<file path="config.mk">
export PLATFORM = asap7
export DESIGN_NAME = instr_fetch_mem
export DESIGN_NICKNAME = d
export VERILOG_FILES = /design/src/rtl/instr_fetch_mem.sv
export SDC_FILE = /design/constraint.sdc
export NUM_CORES = 1
export LEC_CHECK = 0
export BUFFER_PORTS_ARGS = -buffer_cell BUFx2_ASAP7_75t_R
export CAP_MARGIN = 20
export CORE_MARGIN = 1
export CORE_UTILIZATION = 45
export CORNER = BC
export CTS_CLUSTER_SIZE = 20
export DETAILED_ROUTE_END_ITERATION = 8
export HOLD_SLACK_MARGIN = 6.0
export PLACE_DENSITY = 0.71
export RECOVER_POWER = 25
export SYNTH_ARGS = -nofsm -noshare
export SYNTH_HDL_FRONTEND = slang
export SYNTH_SLANG_ARGS = --single-unit
</file>
<file path="constraint.sdc">
# times in ps, capacitances in fF
create_clock -name clk -period 615 [get_ports clk]
set_clock_uncertainty 20 [all_clocks]
set_input_delay 123 -clock clk [delete_from_list [all_inputs] [get_ports clk]]
set_output_delay 123 -clock clk [all_outputs]
set_load 5 [all_outputs]
</file>
<file path="src/rtl/instr_fetch_mem.sv">
// Instruction fetch memory: byte-loadable program store with a single
// outstanding fetch, fixed response latency and ready/valid backpressure.
// Storage is split into four byte lanes so an aligned word read touches one
// entry per lane; the fetched word and its fault code are captured into the
// output registers on the accept edge.
module instr_fetch_mem #(
  parameter int          DEPTH_BYTES = 64,
  parameter int          LATENCY     = 1,
  parameter logic [31:0] NOP_INST    = 32'h00000013
) (
  input  logic        clk,
  input  logic        reset,
  input  logic        load_en,
  input  logic [31:0] load_addr,
  input  logic [7:0]  load_data,
  input  logic        fetch_req,
  input  logic [31:0] fetch_addr,
  output logic        fetch_ack,
  output logic        rsp_valid,
  input  logic        rsp_ready,
  output logic [31:0] rsp_inst,
  output logic [1:0]  rsp_fault,
  output logic        busy
);

  localparam int          WORDS          = DEPTH_BYTES / 4;
  localparam int          IDX_W          = (WORDS > 1) ? $clog2(WORDS) : 1;
  localparam logic [31:0] DEPTH_W        = 32'(DEPTH_BYTES);
  localparam logic [31:0] LAST_WORD_ADDR = 32'(DEPTH_BYTES - 4);
  localparam logic [1:0]  CNT_INIT       = 2'(LATENCY - 1);

  typedef enum logic [1:0] {
    IDLE = 2'd0,
    WAIT = 2'd1,
    RESP = 2'd2
  } state_t;

  state_t           state_reg;
  state_t           state_next;
  logic [1:0]       cnt_reg;
  logic [1:0]       cnt_next;

  logic             load_hit;
  logic [IDX_W-1:0] load_idx;
  logic [IDX_W-1:0] fetch_idx;
  logic [31:0]      fetch_word;
  logic [1:0]       fetch_fault;

  // Full 32-bit compare so high load addresses never wrap into memory;
  // loads are also blocked while reset is held.
  assign load_hit  = ~reset & load_en & (load_addr < DEPTH_W);
  assign load_idx  = load_addr[IDX_W+1:2];
  assign fetch_idx = fetch_addr[IDX_W+1:2];

  // A load in the same cycle always wins over a fetch, so the lane RAMs never
  // see a read and a write in the same cycle.
  assign fetch_ack = fetch_req & (state_reg == IDLE) & ~load_en & ~reset;

  assign rsp_valid = (state_reg == RESP);
  assign busy      = (state_reg != IDLE);

  genvar gi;
  generate
    for (gi = 0; gi < 4; gi++) begin : g_lane
      logic [7:0] lane_mem [WORDS];

      // Byte lane gi holds every byte whose address ends in gi.
      always_ff @(posedge clk) begin
        if (load_hit && (load_addr[1:0] == 2'(gi))) begin
          lane_mem[load_idx] <= load_data;
        end
      end

      // Little-endian assembly: lane 0 is the least significant byte.
      assign fetch_word[gi*8 +: 8] = lane_mem[fetch_idx];
    end
  endgenerate

  // Misalignment outranks range; range uses the untruncated address.
  always_comb begin
    fetch_fault = 2'b00;
    if (fetch_addr[1:0] != 2'b00) begin
      fetch_fault = 2'b01;
    end else if (fetch_addr > LAST_WORD_ADDR) begin
      fetch_fault = 2'b10;
    end
  end

  // Next-state: accept in IDLE, count down in WAIT, hold in RESP until taken.
  always_comb begin
    state_next = state_reg;
    cnt_next   = cnt_reg;
    case (state_reg)
      IDLE: begin
        if (fetch_ack) begin
          if (LATENCY > 1) begin
            state_next = WAIT;
            cnt_next   = CNT_INIT;
          end else begin
            state_next = RESP;
          end
        end
      end
      WAIT: begin
        cnt_next = cnt_reg - 2'd1;
        if (cnt_reg == 2'd1) begin
          state_next = RESP;
        end
      end
      RESP: begin
        if (rsp_ready) begin
          state_next = IDLE;
        end
      end
      default: begin
        state_next = IDLE;
        cnt_next   = 2'd0;
      end
    endcase
  end

  // State and countdown registers.
  always_ff @(posedge clk) begin
    if (reset) begin
      state_reg <= IDLE;
      cnt_reg   <= 2'd0;
    end else begin
      state_reg <= state_next;
      cnt_reg   <= cnt_next;
    end
  end

  // Response registers: loaded only on accept, so they hold through WAIT and
  // RESP regardless of later loads or backpressure.
  always_ff @(posedge clk) begin
    if (reset) begin
      rsp_inst  <= 32'h0;
      rsp_fault <= 2'b00;
    end else if (fetch_ack) begin
      rsp_fault <= fetch_fault;
      rsp_inst  <= (fetch_fault != 2'b00) ? NOP_INST : fetch_word;
    end
  end

endmodule
</file>
[Word level (Yosys, flattened, before mapping)]
Memory sizes are Yosys's and may differ from the RTL's.
Cells that the tools add are included.
Word-level totals
  register bits: 38
  memory bits (writable): 512
  input bits: 77
  output and inout bits: 37
  logic and storage cells: 54
  memories kept: 4
Cells by class
  add/sub/neg operators: 1
  magnitude comparators: 2
  equality and inequality tests: 9
  multiplexer cells: 16
  bitwise gates (word level): 7
  reduce and logical (&&, ||, !) cells: 11
Memories
  g_lane[0].lane_mem: depth 16, width 8, rd ports 1, clocked after Yosys merged registers in 0, wr ports 1, RTL line 65  | logic [7:0] lane_mem [WORDS];
  g_lane[1].lane_mem: depth 16, width 8, rd ports 1, clocked after Yosys merged registers in 0, wr ports 1, RTL line 65
  g_lane[2].lane_mem: depth 16, width 8, rd ports 1, clocked after Yosys merged registers in 0, wr ports 1, RTL line 65
  g_lane[3].lane_mem: depth 16, width 8, rd ports 1, clocked after Yosys merged registers in 0, wr ports 1, RTL line 65
Operator list (count)
  greater-than comparator 32 x 6 -> 1 bit (second input constant): 1
  < comparator 32 x 7 -> 1 bit (second input constant): 1
  2-to-1 mux 32 bit: 1
  2-to-1 mux 2 bit: 5
  2-to-1 mux 1 bit: 8
  == test 2 x 1 -> 1 bit (second input constant): 3
  == test 2 bit (second input constant): 3
  one-hot mux 2 bit (3 select lines): 1
  nonzero test 2 bit: 3
  AND 1 bit: 5
  logical AND 1 bit: 4
  logical NOT 2 bit: 2
  != test 2 bit (second input constant): 2
  one-hot mux 2 bit (2 select lines): 1
  AND reduction 3 bit: 1
  != test 2 x 1 -> 1 bit (second input constant): 1
  NOT 1 bit: 2
  OR reduction 2 bit: 1
  subtractor 2 x 1 -> 2 bit (second input constant): 1

[Logic depth before layout (Yosys ltp)]
Gate-level depths: netlist of the first run.
  depth after elaboration: 6
  depth in mapped cells: 9
  mapped depth without buffers: 5

[Worst setup path before layout of the first run]
OpenSTA, ideal clock, no wires.
  path type: input to output
  start: input port reset
  end: output port fetch_ack
  arrival: 204.6 ps
  data required time: 472.0 ps
  path slack: 267.4 ps
  stages on the path: 3
  path buffers: 1
  path through: BUFx6f > OR4x1 > INVx1
On the way
  word-level cells in the longest chain between the ends: 2
Ends and longest elaborated chain
  start, declared: RTL line 12  | input logic reset,
  NOT 1 bit: RTL line 57  | assign fetch_ack = fetch_req & (state_reg == IDLE) & ~load_en & ~reset;
  AND 1 bit: RTL line 57
  end, declared: RTL line 18  | output logic fetch_ack,
No other way between the ends.

[Final worst setup path of the first run]
  start: input port reset
  end: memory g_lane[2].lane_mem[4][4]
On the way
  word-level cells in the longest chain between the ends: 6
Ends and longest elaborated chain
  NOT 1 bit: RTL line 51  | assign load_hit = ~reset & load_en & (load_addr < DEPTH_W);
  AND 1 bit (2 in series): RTL line 51
  logical AND 1 bit: RTL line 69  | if (load_hit && (load_addr[1:0] == 2'(gi))) begin
  2-to-1 mux 1 bit: RTL line 69
  2-to-1 mux 1 bit (not written as such): RTL line 70  | lane_mem[load_idx] <= load_data;
  end, declared: RTL line 65
No other way between the ends.

==> results of run 1 <==
==> final cells by class <==
type	count	share of cell area [%]
sequential	547	40.6
clock buffer	31	2.42
tap	268	1.99
multi-input combinational	1877	45.5
timing repair buffer	157	3.25
inverter	546	6.08
clock inverter	1	0.104
==> power breakdown <==
group / total (uW) / switching (uW) / internal [uW]
registers: 1340 / 0.892 / 1340
logic: 195 / 123 / 71.9
clock network: 910 / 463 / 446
==> logic make-up after synthesis <==
| family | Yosys count | share of synthesized area [%] |
|---|---|---|
| AO/OA/AOI/OAI | 1076 | 28.1 |
| buffers and inverters | 811 | 11.7 |
| flip-flops | 547 | 41.6 |
| AND/OR/NAND/NOR | 801 | 18.6 |
==> metal layers <==
| metal | vias to the layer above | global-route usage (%) | routed length [um] |
|---|---|---|---|
| M2 | 15500 | 28.1 | 3600 |
| M4 | 245 | 1.51 | 959 |
| M5 | 0 | 2.94 | 383 |
| M6 | 0 | 0 | 0 |
| M3 | 1857 | 23.0 | 4600 |
| M7 | - | 0 | 0 |
| M1 | 10600 | - | - |
==> metrics by stage <==
stage / power, uW / setup slack (ps) / hold slack, ps
floorplan: 1540 / 267 / 20.9
global placement: 1580 / 176 / 21.9
detailed placement: 1580 / 176 / 22.6
CTS: 2450 / 213 / 23.3
global route: 2490 / 188 / 25.5
finish: 2450 / 170 / 23.3
==> synth_stat cells, drive strengths merged <==
master	count	area, um^2
OR4	30	3.06
OA21	190	19.4
AND3	384	33.6
NOR3	2	0.321
OA211	214	25.0
OAI22	1	0.146
NAND2	283	24.8
AOI21	19	2.22
DFFHQN	547	160
AO31	8	1.87
OR3	4	0.350
AO21	596	53.0
OA33	27	3.94
BUF	265	20.9
AND5	4	0.991
NOR2	68	5.95
OR5	2	0.233
AND2	21	1.84
OR2	3	0.262
INV	546	23.9
AO32	21	2.45
==> final timing paths <==
kind / startpoint / endpoint / slack (ps) / cells after the start
worst max-delay path: reset / g_lane[2].lane_mem[4][4]$_DFFE_PP_ / 170 / 7
worst min-delay path: state_reg[1]$_SDFFE_PP0P_ / state_reg[1]$_SDFFE_PP0P_ / 23 / 2
worst min register to register: state_reg[1]$_SDFFE_PP0P_ / state_reg[1]$_SDFFE_PP0P_ / 23 / 2
worst max register to register: state_reg[1]$_SDFFE_PP0P_ / rsp_inst[31]$_SDFFE_PP0P_ / 338 / 8
==> critical path: cells and delay by family <==
kind / cells / cell delay, ps
AOI/OAI and AO/OA: 1 / 24
and+or+nand+nor: 4 / 163
buffers and inverters: 2 / 76
==> impl_metrics.py, run 1 <==
metrics = {
    "layout": {
        "regArea_um2": 160,
        "multi_input_comb_area_um2": 179,
        "final_cell_mix": "547 x DFFHQNx1, 546 x INVx1, 536 x AO21x1",
        "regMostFlops": "g_lane.lane_mem",
        "antenna_cells": 0,
        "nets": 3237,
        "layoutNonFillerInstCount": 3427,
        "drive_gt1_share_pct": 22.5,
        "final_common_cell": "DFFHQNx1",
        "nFillCells": 4205,
        "top_regs": "g_lane.lane_mem (512), rsp_inst (32), rsp_fault (2)",
        "finalInstanceArea_um2": 393,
        "syn_to_final_growth_pct": 2.37,
        "largest_reg_flops": 512,
        "postLayoutCoreUtil_pct": 46.6,
    },
    "cts": {
        "clkLatencyLatePin_ps": 81,
        "holdBufCountCts": 0,
        "cts.sinks": 547,
        "cts_root_buf": "BUFx8",
        "cts.clk_slew.worst_paths_ps": 14,
        "clock_path_buffers": 3,
        "cts_resized": 0,
        "cts_max_level": 1,
        "cts_tree": "built",
        "cts_buffers": 31,
        "cts_setup_buffers": 0,
    },
    "die": {
        "fp.coreArea_um2": 842,
        "die_h_um": 31.2,
        "io_pins": 114,
        "dieArea_um2": 973,
        "row_count": 107,
        "initial_utilization_pct": 45.5,
        "chipWidth_um": 31.2,
    },
    "critical_path": {
        "crit_slowest_cell": "NAND2x1",
        "max_stage_delay_ps": 102,
        "path_cells": "BUFx2, NOR2x1, AND5x1, AND5x1, BUFx2, NAND2x1, AO21x1",
        "required_ps": 661,
        "arrival_ps": 491,
        "crit_type": "in2reg",
        "critPathLaunchType": "input port",
        "cp-end-kind": "flip-flop",
        "crit_fanout": 98,
    },
    "placement": {
        "placed_area_um2": 383,
        "place_inst": 3393,
        "gp_congestion": 0.589,
        "portBuffers": 113,
        "dpl.hpwl_um": 5940,
    },
    "run_status": {
        "status": "finished, violations left",
        "failed_checks": "slew limit",
    },
    "routing": {
        "drt-initial-drc-count": 837,
        "drtAntennaViolNets": 0,
        "routed_wl_um": 9540,
        "avgViaCountPerCell": 8.25,
        "wl_per_cell_um": 2.78,
        "first_pass_iters": 4,
        "vias": 28300,
        "drc": 0,
    },
    "job": {
        "maxCapViolCount": 0,
    },
    "sta": {
        "post-route-min-period_ps": 445,
        "slew-limit-headroom_pct": -26.7,
        "maxSlewViolCount": 89,
        "setup_viol": 0,
        "max_freq_mhz": 2250,
        "period_share_pct": 72.3,
        "tightest_slew_ps": 406,
        "timing.setup.tns_ps": 0,
        "grt_setup_unrepaired": "no",
        "hold_viol": 0,
    },
    "synth": {
        "netlist_area_um2": 384,
        "synth_nets": 3312,
        "seq_area_frac_synth_pct": 41.6,
        "synth_warnings": 1,
        "synth_seq_cells": 547,
        "syn_inst": 3235,
        "avgSynthCellArea_um2": 0.119,
        "synth_cell_type_count": 27,
    },
    "global_route": {
        "grt_pass1_wl_um": 14000,
        "grt_pass1_vias": 24200,
        "gr-usage-all-layers_pct": 11.4,
        "gr-total-overflow": 0,
        "grt_max_degree": 103,
    },
    "pwr": {
        "p_per_area_mw_per_mm2": 6230,
        "leakagePower_uw": 0.273,
        "ir_drop_mv": 3.60,
    },
    "hold_path": {
        "holdCritPathClass": "reg2reg",
    },
}
Note: power is estimated with default switching activity, not from simulation.
==> inputs of run 2 (changes only) <==
--- a/config.mk
+++ b/config.mk
@@ -5,6 +5,7 @@
 export SDC_FILE = /design/constraint.sdc
 export NUM_CORES = 1
 export LEC_CHECK = 0
+export ABC_AREA = 1
 export BUFFER_PORTS_ARGS = -buffer_cell BUFx2_ASAP7_75t_R
 export CAP_MARGIN = 20
 export CORE_MARGIN = 1
@@ -13,7 +14,7 @@
 export CTS_CLUSTER_SIZE = 20
 export DETAILED_ROUTE_END_ITERATION = 8
 export HOLD_SLACK_MARGIN = 6.0
-export PLACE_DENSITY = 0.71
+export PLACE_DENSITY = 0.74
 export RECOVER_POWER = 25
 export SYNTH_ARGS = -nofsm -noshare
 export SYNTH_HDL_FRONTEND = slang
==> constraint.sdc (replaced) <==
# times in ps, capacitances in fF
create_clock -name clk -period 397 [get_ports clk]
set_clock_uncertainty 20 [all_clocks]
set_input_delay 79.4 -clock clk [delete_from_list [all_inputs] [get_ports clk]]
set_output_delay 79.4 -clock clk [all_outputs]
set_load 5 [all_outputs]
==> impl_metrics.py, run 2 <==
metrics = {
    "routing": {
        "first_pass_iters": 4,
        "vias": 26900,
        "drt-initial-drc-count": 441,
        "wl_per_cell_um": 2.48,
        "avgViaCountPerCell": 7.75,
        "drtAntennaViolNets": 0,
        "routed_wl_um": 8620,
        "drc": 0,
    },
    "critical_path": {
        "r2r_cells": 7,
        "required_ps": 447,
        "cp-endpoint": "rsp_inst[6]$_SDFFE_PP0P_",
        "r2r-end": "rsp_inst[21]$_SDFFE_PP0P_",
        "rrSetupSlack_ps": 105,
        "crit_fanout": 39,
        "path_cells": "BUFx4, INVx1, BUFx2, OA21x2, OAI21x1, AOI21x1, NAND2x1, NAND3x1, AOI21x1",
        "crit_path_start": "fetch_addr[3]",
        "crit_top_cell": "AOI21x1",
        "crit_slowest_cell": "INVx1",
        "reg2reg_from": "state_reg[1]$_SDFFE_PP0P_",
        "cp-end-kind": "flip-flop",
        "critPathLaunchType": "input port",
        "arrival_ps": 395,
        "crit_type": "in2reg",
        "max_stage_delay_ps": 114,
    },
    "sta": {
        "maxSlewViolCount": 0,
        "timing.setup.tns_ps": 0,
        "period_share_pct": 87.0,
        "slew-limit-headroom_pct": 19.7,
        "setup_viol": 0,
        "max_freq_mhz": 2890,
        "hold_viol": 0,
        "grt_setup_unrepaired": "no",
        "tightest_slew_ps": 257,
        "post-route-min-period_ps": 345,
    },
    "cts": {
        "clkLatencyLatePin_ps": 82,
        "cts_max_level": 1,
        "cts_setup_buffers": 0,
        "cts_tree": "built",
        "cts_buffers": 31,
        "cts_root_buf": "BUFx8",
        "cts.sinks": 547,
        "cts.clk_slew.worst_paths_ps": 16,
        "clock_path_buffers": 3,
    },
    "die": {
        "initial_utilization_pct": 45.4,
        "fp.coreArea_um2": 921,
        "chipWidth_um": 32.5,
        "dieArea_mm2": 0.00106,
        "io_pins": 114,
        "die_h_um": 32.5,
        "row_count": 112,
    },
    "synth": {
        "netlist_top_cells_count": "944 x OAI21x1, 547 x DFFHQNx1, 422 x NAND2x1",
        "synth_area_leaders": "DFFHQNx1 38%, OAI21x1 26%, NAND2x1 8.8%",
        "avgSynthCellArea_um2": 0.130,
        "async_reset_ff_share_pct": 0,
        "synth_warnings": 1,
        "synth-main-ff-cell": "DFFHQNx1",
        "synth_seq_cells": 547,
        "synth_cell_type_count": 23,
        "synth_top_area_share_pct": 38.1,
        "syn_inst": 3215,
        "yosysMostFrequentCell": "OAI21x1",
        "synth_nets": 3292,
        "synth_top_area_cell": "DFFHQNx1",
        "netlist_area_um2": 418,
        "seq_area_frac_synth_pct": 38.1,
    },
    "layout": {
        "top_regs": "g_lane.lane_mem (512), rsp_inst (32), rsp_fault (2)",
        "nets": 3268,
        "finalInstanceArea_um2": 432,
        "drive_gt1_share_pct": 16.3,
        "nFillCells": 4570,
        "final_common_cell": "OAI21x1",
        "syn_to_final_growth_pct": 3.39,
        "regMostFlops": "g_lane.lane_mem",
        "final_cell_mix": "944 x OAI21x1, 547 x DFFHQNx1, 428 x NAND2x1",
        "largest_reg_flops": 512,
        "antenna_cells": 0,
    },
    "pwr": {
        "ir_drop_mv": 5.14,
        "leakagePower_uw": 0.282,
        "p_per_area_mw_per_mm2": 9060,
    },
    "global_route": {
        "gr-usage-all-layers_pct": 9.78,
        "grt_pass1_wl_um": 13100,
        "gr-total-overflow": 0,
        "grt_pass1_vias": 23500,
        "grt_max_degree": 86,
    },
    "run_status": {
        "status": "finished clean",
    },
    "job": {
        "maxCapViolCount": 0,
    },
    "placement": {
        "portBuffers": 113,
        "placed_area_um2": 423,
        "gp_congestion": 0.560,
        "dpl.hpwl_um": 5700,
    },
    "hold_path": {
        "holdCritPathClass": "reg2reg",
        "hold_start": "g_lane[0].lane_mem[1][1]$_DFFE_PP_",
    },
}
==> run 2: cell count changes after synthesis, sizes merged, moves of 25 or more <==
cell | previous run | this run
AND3 | 384 | 6
AO21 | 596 | 109
AOI21 | 19 | 167
INV | 546 | 326
NAND2 | 283 | 445
NAND3 | 0 | 32
NOR2 | 68 | 147
OA211 | 214 | 0
OA33 | 27 | 0
OAI21 | 0 | 944
OR2 | 3 | 28
OR4 | 30 | 0
==> run 2: final cells by class <==
type	count	area, um^2	share of cell area [%]
multi-input combinational	2089	222	51.5
sequential	547	160	36.9
timing repair buffer	196	17.5	4.06
inverter	326	14.5	3.36
clock buffer	32	9.58	2.22
tap	281	8.19	1.90
clock inverter	2	0.496	0.115
==> run 2: kinds of logic after synthesis <==
logic type,share of synthesized area (%)
flops,38.1
buf+inv,8.53
compound gates,37.8
simple gates,15.6
==> run 2: worst max-delay path, delay by kind of cell <==
kind	cells	cell delay, ps
AND/OR/NAND/NOR	2	30
buffers and inverters	3	196
AO/OA/AOI/OAI	4	55
==> run 2: power by group <==
group / total [uW] / internal [uW] / switching (uW)
clock network: 1420 / 701 / 723
registers: 2080 / 2070 / 1.11
logic: 416 / 145 / 271
==> run 2: layer usage <==
| metal | global-route usage, % | wire length (um) | vias up | part of all wire [%] |
|---|---|---|---|---|
| M1 | - | - | 10500 | - |
| M2 | 24.6 | 3440 | 15100 | 40 |
| M3 | 20.0 | 4220 | 1246 | 49 |
| M4 | 1.70 | 794 | 137 | 9.2 |
| M5 | 1.21 | 167 | 0 | 1.9 |
| M6 | 0 | 0 | 0 | 0 |
| M7 | 0 | 0 | - | 0 |
==> run 2: how the worst min path moves through the flow <==
stage | endpoint | slack (ps) | cells past startpoint
after floorplan | g_lane[0].lane_mem[1][0]$_DFFE_PP_ | 13 | 1
final | g_lane[0].lane_mem[1][1]$_DFFE_PP_ | 14 | 1
after global placement | g_lane[0].lane_mem[5][0]$_DFFE_PP_ | 14 | 1
after global routing | rsp_fault[0]$_SDFFE_PP0P_ | 11 | 4
after detailed placement | g_lane[0].lane_mem[5][0]$_DFFE_PP_ | 14 | 1
after CTS | rsp_fault[0]$_SDFFE_PP0P_ | 9 | 4
==> run 2: timing repair <==
| item | in CTS | in global routing |
|---|---|---|
| gates resized for setup | 0 | 0 |
| hold endpoints to repair | 2 | 0 |
| hold buffers | 5 | 0 |
==> run 2: stage by stage <==
| stage | power, uW | std cells | util [%] | worst slack (ps) | hold WS, ps |
|---|---|---|---|---|---|
| final | 3910 | 3473 | 46.9 | 51.6 | 14.3 |
| after global routing | 3990 | 3473 | 46.9 | 47.8 | 11.3 |
| after CTS | 3930 | 3473 | 47.1 | 92.1 | 8.58 |
| after detailed placement | 2560 | 3434 | 45.9 | 30.0 | 14.3 |
| after global placement | 2560 | 3434 | 45.9 | 32.1 | 14.0 |
| after floorplan | 2490 | 3215 | - | 114 | 13.1 |
==> inputs of run 3 (changes only) <==
--- a/config.mk
+++ b/config.mk
@@ -11,6 +11,7 @@
 export CORE_MARGIN = 1
 export CORE_UTILIZATION = 45
 export CORNER = BC
+export CTS_BUF_LIST = BUFx16f_ASAP7_75t_R
 export CTS_CLUSTER_SIZE = 20
 export DETAILED_ROUTE_END_ITERATION = 8
 export HOLD_SLACK_MARGIN = 6.0
==> impl_metrics.py, run 3 (same netlist as run 2, synthesis figures left out) <==
metrics = {
    "run_status": {
        "status": "finished clean",
    },
    "routing": {
        "drc": 0,
        "wl_per_cell_um": 2.49,
        "vias": 26900,
        "drtAntennaViolNets": 0,
        "first_pass_iters": 4,
        "routed_wl_um": 8630,
        "drt-initial-drc-count": 421,
        "avgViaCountPerCell": 7.77,
    },
    "global_route": {
        "grt_pass1_wl_um": 13100,
        "gr-total-overflow": 0,
        "grt_max_degree": 86,
        "gr-usage-all-layers_pct": 9.79,
        "grt_pass1_vias": 23500,
    },
    "placement": {
        "place_inst": 3434,
        "gp_congestion": 0.560,
        "portBuffers": 113,
        "dpl.hpwl_um": 5700,
        "placed_area_um2": 423,
    },
    "cts": {
        "clkLatencyLatePin_ps": 66,
        "cts_resized": 0,
        "cts_tree": "built",
        "cts_max_level": 1,
        "cts_setup_buffers": 0,
        "clock_path_buffers": 3,
        "cts_buffers": 31,
        "cts.clk_slew.worst_paths_ps": 16,
        "holdBufCountCts": 2,
        "cts.sinks": 547,
        "cts_root_buf": "BUFx16f",
    },
    "die": {
        "initial_utilization_pct": 45.4,
        "die_h_um": 32.5,
        "row_count": 112,
        "chipWidth_um": 32.5,
        "dieArea_mm2": 0.00106,
        "fp.coreArea_um2": 921,
        "io_pins": 114,
    },
    "job": {
        "maxCapViolCount": 0,
    },
    "sta": {
        "period_share_pct": 88.1,
        "grt_setup_unrepaired": "no",
        "hold_viol": 0,
        "slew-limit-headroom_pct": 18.2,
        "max_freq_mhz": 2860,
        "maxSlewViolCount": 0,
        "setup_viol": 0,
        "timing.setup.tns_ps": 0,
        "post-route-min-period_ps": 350,
        "whs_ps": 14.3,
        "tightest_slew_ps": 262,
    },
    "layout": {
        "regMostFlops": "g_lane.lane_mem",
        "final_cell_mix": "944 x OAI21x1, 547 x DFFHQNx1, 428 x NAND2x1",
        "layoutNonFillerInstCount": 3470,
        "nFillCells": 4561,
        "syn_to_final_growth_pct": 3.44,
        "final_common_cell": "OAI21x1",
        "nets": 3265,
        "largest_reg_flops": 512,
        "finalInstanceArea_um2": 433,
        "top_regs": "g_lane.lane_mem (512), rsp_inst (32), rsp_fault (2)",
        "antenna_cells": 0,
        "drive_gt1_share_pct": 16.2,
    },
    "pwr": {
        "ir_drop_mv": 6.78,
        "fin_total_pwr_uw": 3940,
        "p_per_area_mw_per_mm2": 9120,
        "leakagePower_uw": 0.283,
    },
    "critical_path": {
        "arrival_ps": 387,
        "crit_family": "buffers and inverters",
        "crit_slowest_cell": "INVx1",
        "max_stage_delay_ps": 117,
        "critPathLaunchType": "input port",
        "crit_top_cell": "AOI21x1",
        "crit_fanout": 39,
        "path_buf_inv": 3,
        "crit_type": "in2reg",
        "path_cells": "BUFx2, INVx1, BUFx6f, OA21x2, OAI21x1, AOI21x1, NAND2x1, NAND3x1, AOI21x1",
        "cp-end-kind": "flip-flop",
        "required_ps": 434,
    },
    "hold_path": {
        "holdCritPathClass": "reg2reg",
    },
}
-- run 3: power by group --
group / switching (uW) / total, uW / internal, uW / leakage [uW]
combinational: 271 / 416 / 145 / 0.193
sequential: 1.09 / 2080 / 2080 / 0.0796
clock: 728 / 1450 / 724 / 0.0104
total: 1000 / 3940 / 2940 / 0.283
-- run 3: area by class of cell --
class | instances | area, um^2 | share of cell area [%]
clock buffer | 31 | 9.94 | 2.30
clock inverter | 3 | 0.539 | 0.125
tap | 281 | 8.19 | 1.89
inverter | 326 | 14.5 | 3.36
timing repair buffer | 193 | 17.3 | 4.01
sequential | 547 | 160 | 36.9
multi-input combinational | 2089 | 222 | 51.4
-- run 3: worst paths after layout --
kind,start,to,slack [ps],cells after the start
setup reg to reg,state_reg[1]$_SDFFE_PP0P_,rsp_inst[21]$_SDFFE_PP0P_,153,7
hold / removal,g_lane[0].lane_mem[1][1]$_DFFE_PP_,g_lane[0].lane_mem[1][1]$_DFFE_PP_,14,1
setup / recovery,fetch_addr[3],rsp_inst[22]$_SDFFE_PP0P_,47,9
hold reg to reg,g_lane[0].lane_mem[1][1]$_DFFE_PP_,g_lane[0].lane_mem[1][1]$_DFFE_PP_,14,1
-- run 3: routing by layer --
| metal | GRT usage [%] | up-vias | routed length (um) |
|---|---|---|---|
| M3 | 19.9 | 1272 | 4220 |
| M6 | 0 | 0 | 0 |
| M5 | 1.27 | 0 | 177 |
| M2 | 24.6 | 15100 | 3430 |
| M4 | 1.69 | 140 | 790 |
| M7 | 0 | - | 0 |
| M1 | - | 10500 | - |
-- run 3: worst register-to-register path, stage by stage, from the launching register on --
cell and delay (ps):
DFFHQNx1 44, NAND2x1 16, NOR2x1 18, NAND2x1 20
NOR3x1 17, BUFx6f 24, NAND3x1 65, AOI21x1 10
-- run 3: metrics by stage --
step                worst slack, ps  util (%)
finish                         47.1      47.0
global route                   39.3      47.0
CTS                            92.8      47.1
detailed placement             30.0      45.9
global placement               32.1      45.9
floorplan                       114         -
